===== src/rtl/exe_unit_w1_pkg.sv =====
// Shared constants for the w1 execution unit: opcode encodings and status bit positions.
package exe_unit_w1_pkg;

  localparam logic [1:0] OP_ADD = 2'b00;
  localparam logic [1:0] OP_SUB = 2'b01;
  localparam logic [1:0] OP_AND = 2'b10;
  localparam logic [1:0] OP_ASR = 2'b11;

  localparam int ST_ZERO = 0;
  localparam int ST_NEG  = 1;
  localparam int ST_OVF  = 2;
  localparam int ST_ERR  = 3;

endpackage


===== src/rtl/exe_unit_w1_alu.sv =====
// Combinational core of the execution unit: computes next result and status flags
// from two signed operands and the low two opcode bits.
module exe_unit_w1_alu
  import exe_unit_w1_pkg::*;
#(
  parameter int m = 4,
  parameter int n = 2
) (
  input  logic [n-1:0] oper_i,
  input  logic [m-1:0] arg_a_i,
  input  logic [m-1:0] arg_b_i,
  output logic [m-1:0] result_o,
  output logic [3:0]   status_o
);

  localparam logic [m:0] M_EXT = (m+1)'(m);

  logic [m-1:0] sum;
  logic [m-1:0] diff;
  logic [m-1:0] asr;
  logic         ovf;
  logic         err;

  assign sum  = arg_a_i + arg_b_i;
  assign diff = arg_a_i - arg_b_i;
  assign asr  = $signed(arg_a_i) >>> arg_b_i;

  always_comb begin
    result_o = '0;
    ovf      = 1'b0;
    err      = 1'b0;
    case (oper_i[1:0])
      OP_ADD: begin
        result_o = sum;
        ovf      = (arg_a_i[m-1] == arg_b_i[m-1]) && (sum[m-1] != arg_a_i[m-1]);
      end
      OP_SUB: begin
        result_o = diff;
        ovf      = (arg_a_i[m-1] != arg_b_i[m-1]) && (diff[m-1] != arg_a_i[m-1]);
      end
      OP_AND: begin
        result_o = arg_a_i & arg_b_i;
      end
      default: begin
        // A negative shift amount is illegal: flag it and force a zero result.
        if (arg_b_i[m-1]) begin
          err = 1'b1;
        end else if ({1'b0, arg_b_i} >= M_EXT) begin
          result_o = {m{arg_a_i[m-1]}};
        end else begin
          result_o = asr;
        end
      end
    endcase
  end

  always_comb begin
    status_o          = '0;
    status_o[ST_ZERO] = (result_o == '0);
    status_o[ST_NEG]  = result_o[m-1];
    status_o[ST_OVF]  = ovf;
    status_o[ST_ERR]  = err;
  end

endmodule


===== src/rtl/exe_unit_w1_core.sv =====
// Registered single-cycle execution stage. A new operation is accepted on every
// rising edge (no valid/ready); results appear one edge after their operands.
module exe_unit_w1_core
  import exe_unit_w1_pkg::*;
#(
  parameter int m = 4,
  parameter int n = 2
) (
  input  logic         i_clk,
  input  logic         i_rsn,
  input  logic [n-1:0] i_oper,
  input  logic [m-1:0] i_argA,
  input  logic [m-1:0] i_argB,
  output logic [m-1:0] o_result,
  output logic [3:0]   o_status
);

  logic [m-1:0] result_d;
  logic [m-1:0] result_q;
  logic [3:0]   status_d;
  logic [3:0]   status_q;

  exe_unit_w1_alu #(
    .m(m),
    .n(n)
  ) u_alu (
    .oper_i  (i_oper),
    .arg_a_i (i_argA),
    .arg_b_i (i_argB),
    .result_o(result_d),
    .status_o(status_d)
  );

  always_ff @(posedge i_clk or negedge i_rsn) begin
    if (!i_rsn) begin
      result_q <= '0;
      status_q <= '0;
    end else begin
      result_q <= result_d;
      status_q <= status_d;
    end
  end

  assign o_result = result_q;
  assign o_status = status_q;

endmodule


===== config.mk =====
export PLATFORM = asap7
export DESIGN_NAME = exe_unit_w1_core
export DESIGN_NICKNAME = d
export VERILOG_FILES = /design/src/rtl/exe_unit_w1_pkg.sv /design/src/rtl/exe_unit_w1_alu.sv /design/src/rtl/exe_unit_w1_core.sv
export SDC_FILE = /design/constraint.sdc
export NUM_CORES = 1
export LEC_CHECK = 0
export CAP_MARGIN = 5
export CORE_MARGIN = 1.5
export CORE_UTILIZATION = 60
export CORNER = WC
export CTS_CLUSTER_DIAMETER = 20
export CTS_CLUSTER_SIZE = 24
export DETAILED_ROUTE_END_ITERATION = 8
export DONT_BUFFER_PORTS = 1
export GPL_ROUTABILITY_DRIVEN = 0
export HOLD_SLACK_MARGIN = 6.0
export PLACE_DENSITY = 0.78
export SLEW_MARGIN = 20
export SYNTH_ARGS = -nofsm -noshare
export SYNTH_HDL_FRONTEND = slang
export SYNTH_SLANG_ARGS = --single-unit

===== constraint.sdc =====
# times in ps, capacitances in fF
create_clock -name i_clk -period 720 [get_ports i_clk]
set_input_delay 144 -clock i_clk [delete_from_list [all_inputs] [get_ports i_clk]]
set_output_delay 144 -clock i_clk [all_outputs]
set_load 2 [all_outputs]

* Yosys cells after proc, flatten, opt, wreduce, memory -nomap -nowiden *
Cells that the tools add are included.

word-level totals
  bits in registers = 8
  bits in latches = 0
  memory bits (writable) = 0
  memory bits (read-only) = 0
  input port bits = 12
  output and inout bits = 8
  word-level logic and storage cells = 24
  memories = 0

cells by class
  add/sub/neg operators = 2
  multiply operators = 0
  div/mod/pow operators = 0
  order comparisons = 1
  eq/ne operators = 6
  shifts and indexed selects = 1
  muxes and demuxes = 6
  bitwise logic cells = 1
  reductions and logical operators = 5

operators with widths
  operator              number
  $pmux W4 S3           1
  $mux W4               2
  $add A4 B4 Y4         1
  $and A4 B4 Y4         1
  $ge A4 B3 Y1 const B  1
  $logic_not A4 Y1      1
  $sshr A4 B4 Y4        1
  $sub A4 B4 Y4         1
  $ne A1 B1 Y1          3
  $reduce_or A3 Y1      1
  $eq A2 B1 Y1 const B  1
  $eq A2 B2 Y1 const B  1
  $logic_and A1 B1 Y1   2
  $logic_not A2 Y1      1
  $mux W1               2
  $pmux W1 S2           1
  $eq A1 B1 Y1          1

* Longest topological paths before layout *
  depth in word-level cells = 5
  depth in mapped cells = 11
  depth with buffers taken out = 9

* Modules after synthesis *
From an unflattened synthesis, not the netlist that was laid out.

unflattened totals
  cells, all modules = 104
  area total of the unflattened synthesis = 12.510 um2

modules (own cells, without submodules)
  module            times used  cells each  area an instance (um2)  sequential area each (um2)
  exe_unit_w1_alu   1           87          8.850                   0.000
  exe_unit_w1_core  1           17          3.660                   3.033

* Worst setup path after synthesis *
No wires, ideal clock.

  path type = input-to-reg
  start = in i_argB[0]
  end = reg status_q[0] (netlist: o_status[0])
  library setup time = 32.4 ps
  arrival = 546.7 ps
  required time = 687.5 ps
  path slack = 140.8 ps
  stages = 11
  path buffers = 2
  path through = BUFx2 -> NAND2x1 -> FAx1 -> INVx1 -> FAx1 -> NOR2x1 -> AO21x1 -> AO22x1 -> AND4x1 -> OA211x2 -> BUFx6f

on the way
  cells in the longest elaborated chain, start to end = 5
  elaborated cells between the ends (all ways) = 9
  classes of those cells = add/sub: 2; order compare: 1; shift: 1; mux: 3; bitwise: 1; reduce/logical: 1

ends and longest elaborated chain
  what                                            line                                          RTL
  start, declared                                 exe_unit_w1_core.sv:13                        input logic [m-1:0] i_argB,
  $ge A4 B3 Y1 or $sshr A4 B4 Y4 (tied branches)  exe_unit_w1_alu.sv:48, exe_unit_w1_alu.sv:26
  $mux W4                                         exe_unit_w1_alu.sv:48                         end else if ({1'b0, arg_b_i} >= M_EXT) begin
  $mux W4                                         exe_unit_w1_alu.sv:46                         if (arg_b_i[m-1]) begin
  $pmux W4 S3 (*)                                 exe_unit_w1_alu.sv:32                         case (oper_i[1:0])
  $logic_not A4 Y1 (*)                            exe_unit_w1_alu.sv:59                         status_o[ST_ZERO] = (result_o == '0);
  net status_d[0]                                 exe_unit_w1_core.sv:20                        logic [3:0] status_d;
  end signal, assigned                            exe_unit_w1_core.sv:40                        status_q <= status_d;
  end, declared                                   exe_unit_w1_core.sv:21                        logic [3:0] status_q;

Mark *: on every way through the listed nets, which the timed path passes. The rest lies on a longest branch.

* Worst setup path in the final report *
  start = in i_argB[1]
  end = reg status_q[0] (netlist: o_status[0])

on the way
  cells in the longest elaborated chain, start to end = 5
  elaborated cells between the ends (all ways) = 9
  classes of those cells = add/sub: 2; order compare: 1; shift: 1; mux: 3; bitwise: 1; reduce/logical: 1

ends and longest elaborated chain
  what                                            line
  $ge A4 B3 Y1 or $sshr A4 B4 Y4 (tied branches)  exe_unit_w1_alu.sv:48, exe_unit_w1_alu.sv:26
  $mux W4                                         exe_unit_w1_alu.sv:48
  $mux W4                                         exe_unit_w1_alu.sv:46
  $pmux W4 S3 (*)                                 exe_unit_w1_alu.sv:32
  $logic_not A4 Y1 (*)                            exe_unit_w1_alu.sv:59

Mark *: on every way between the ends. The rest lies on a longest branch, timed or not.

==> out/metrics.cfg <==
[job]
max_cap_viol_count = 0

[clocking]
clockBufferDepth = 2
cts.sinks = 7
cts.reportedPaths.clkPinSlew_ps = 21
numCtsBuffers = 3
htreeDepth = 1
root_buffer = BUFx2
cts_hold_buffers = 0
ctsResizeCount = 0
cts_tree = done
cts_setup_buffers = 0

[worst_setup_path]
slowest_stage = FAx1
path_depth = 9
crit_path_end_kind = register
cp.required_ps = 742
crit_chain = INVx2 > FAx1 > INVx1 > FAx1 > NOR2x1 > AO21x1 > AO22x1 > AND4x1 > OA211x2
cp_top_family = adder cells
cp_common_cell = FAx1
crit_path_start = i_argB[1]
startpoint_type = input pin
worstSetupPathType = input pin to register
critPathArrivalTime_ps = 493
critPathMaxFanout = 6
critical_path.max_stage_delay_ps = 99
crit_buf_inv = 2

[detailed_routing]
routed_via_density = 6.23
totalWireLength_um = 196
wl_m4_um = 28
first_pass_iters = 2
postRouteAntennaNets = 0
drtIter0Drc = 11
drc = 0
wl_m3_um = 93
post_drt_wl_per_cell_um = 1.44
wl_m2_um = 62
vias = 847

[sta]
grt_setup_unrepaired = false
max_freq_ghz = 2.12
drv_slew = 0
max_slew_margin = 0.675
finalCritPeriodShare = 0.655
report.final.setup_viol = 0
tightestPinTransition_ps = 104
tns_ps = 0
finalHoldViolations = 0
min_period_ps = 472

[global_routing]
gr-total-overflow = 0
grt_pass1_vias = 813
grt_usage = 0.0476
grt_pass1_wl_um = 324
grt_start_max_net_pins = 15

[placed_design]
hpwl_um = 167
dpl_cell_area_um2 = 12.0
io_buffers = 0

[floorplanning]
start_util = 0.653
io_pins = 20
core_area_um2 = 17.5
die_x_um = 7.36
die_area_um2 = 54.2
rows = 15
die_h_um = 7.36

[pwr]
p_sw_frac = 0.323
ir_worst_vdd_mv = 0.804
clkPwrFrac = 0.286
power-per-cell-area_mw_per_mm2 = 2080
p_int_uw = 17.2
power_frac_seq = 0.317
power.switching_uw = 8.25
p_comb_frac = 0.397
leakage_uw = 0.0987

[finish]
syn_to_final_growth_pct = 7.52
diodes = 0
stdcell_area_um2 = 12.3
final_nets = 122
drive_gt1_frac = 0.255

[yosys]
ys_ff_latch = 7
synth_top_area_cell = DFFASRHQNx1
yosys-top-cells-area = DFFASRHQNx1, NAND2x1, INVx1, OA211x2, OR3x1
netlist_area_um2 = 11.4
ys_seq_area_frac = 0.232
synth.avg_cell_area_um2 = 0.112
yosysWarnings = 1
syn_inst = 102
synth_top_area_frac = 0.232
ys_types = 31

[worst_hold_path]
min_path_type = input pin to asynchronous set/reset pin

[status]
outcome = complete, no violations

## per-layer routing
metal	vias to the layer above	GRT usage	share of wire
M1	334	-	-
M2	436	0.0921	0.32
M3	67	0.0914	0.47
M4	10	0.0281	0.14
M5	0	0.0221	0.056
M6	0	0	0
M7	-	0	0
## power groups by stage
| stage | Combinational, µW | Sequential [µW] | Clock (µW) |
|---|---|---|---|
| final | 10.2 | 8.09 | 7.31 |
| after global routing | 10.7 | 8.12 | 7.79 |
| after CTS | 10.2 | 8.10 | 7.39 |
| after detailed placement | 10.2 | 8.23 | 0 |
| after global placement | 10.1 | 8.24 | 0 |
| after floorplan | 11.0 | 8.21 | 0 |
## cell usage after synthesis, drive strengths merged
| cell | n |
|---|---|
| INV | 21 |
| NAND2 | 10 |
| OR3 | 8 |
| AO21 | 7 |
| DFFASRHQN | 7 |
| BUF | 6 |
| OA211 | 6 |
| NOR2 | 4 |
| OA21 | 4 |
| OAI21 | 4 |
| AND3 | 3 |
| AND4 | 3 |
| FA | 3 |
| OR2 | 3 |
| OR4 | 3 |
| AO22 | 2 |
| AND2 | 1 |
| AOI211 | 1 |
| AOI21 | 1 |
| OA22 | 1 |
| OR5 | 1 |
| TIEHI | 1 |
| XNOR2 | 1 |
| XOR2 | 1 |
## cell families after synthesis
group | synth area share
AOI/OAI and AO/OA | 0.253
buffers and inverters | 0.143
xor gates and xnor gates | 0.0281
DFF | 0.232
and+or+nand+nor | 0.287
adders and majority gates | 0.0536
other | 0.00383
## sequential cells by signal, summed over array words and instances (netlist names)
signal    cells
o_status      4
o_result      3
## final timing paths
| check | endpoint | slack, ps |
|---|---|---|
| worst max-delay path | o_status[0]$_DFF_PN0_ | 248 |
| worst min-delay path | o_status[2]$_DFF_PN0_ | 56 |
| max in group asynchronous | o_status[2]$_DFF_PN0_ | 645 |
| min in group i_clk | o_status[2]$_DFF_PN0_ | 77 |
## per-stage QoR
step / hold WS [ps] / cells / total power [µW] / setup WS (ps) / util
final: 55.8 / 136 / 25.6 / 248 / 0.703
after global routing: 51.3 / 136 / 26.7 / 239 / 0.703
after CTS: 55.4 / 136 / 25.7 / 249 / 0.703
after detailed placement: 116 / 132 / 18.4 / 192 / 0.686
after global placement: 116 / 132 / 18.3 / 201 / 0.686
after floorplan: 116 / 108 / 19.3 / 141 / -
## placed cells by master (no fill, tap or decap), drive strengths merged, types with 2 or more instances in the layout
master / instances
INV: 21
NAND2: 10
OR3: 8
AO21: 7
DFFASRHQN: 7
TIEHI: 7
OA211: 6
NOR2: 4
OAI21: 4
OA21: 4
BUF: 4
OR2: 3
OR4: 3
AND3: 3
FA: 3
AND4: 3
AO22: 2
## final cells by class
type                       count  area, µm²
multi-input combinational     67       7.10
fill                         110       5.21
sequential                     7       2.65
inverter                      21       1.06
tap                           30      0.875
tie                            7      0.306
clock buffer                   4      0.292
Power figures use the tool's default switching activity.
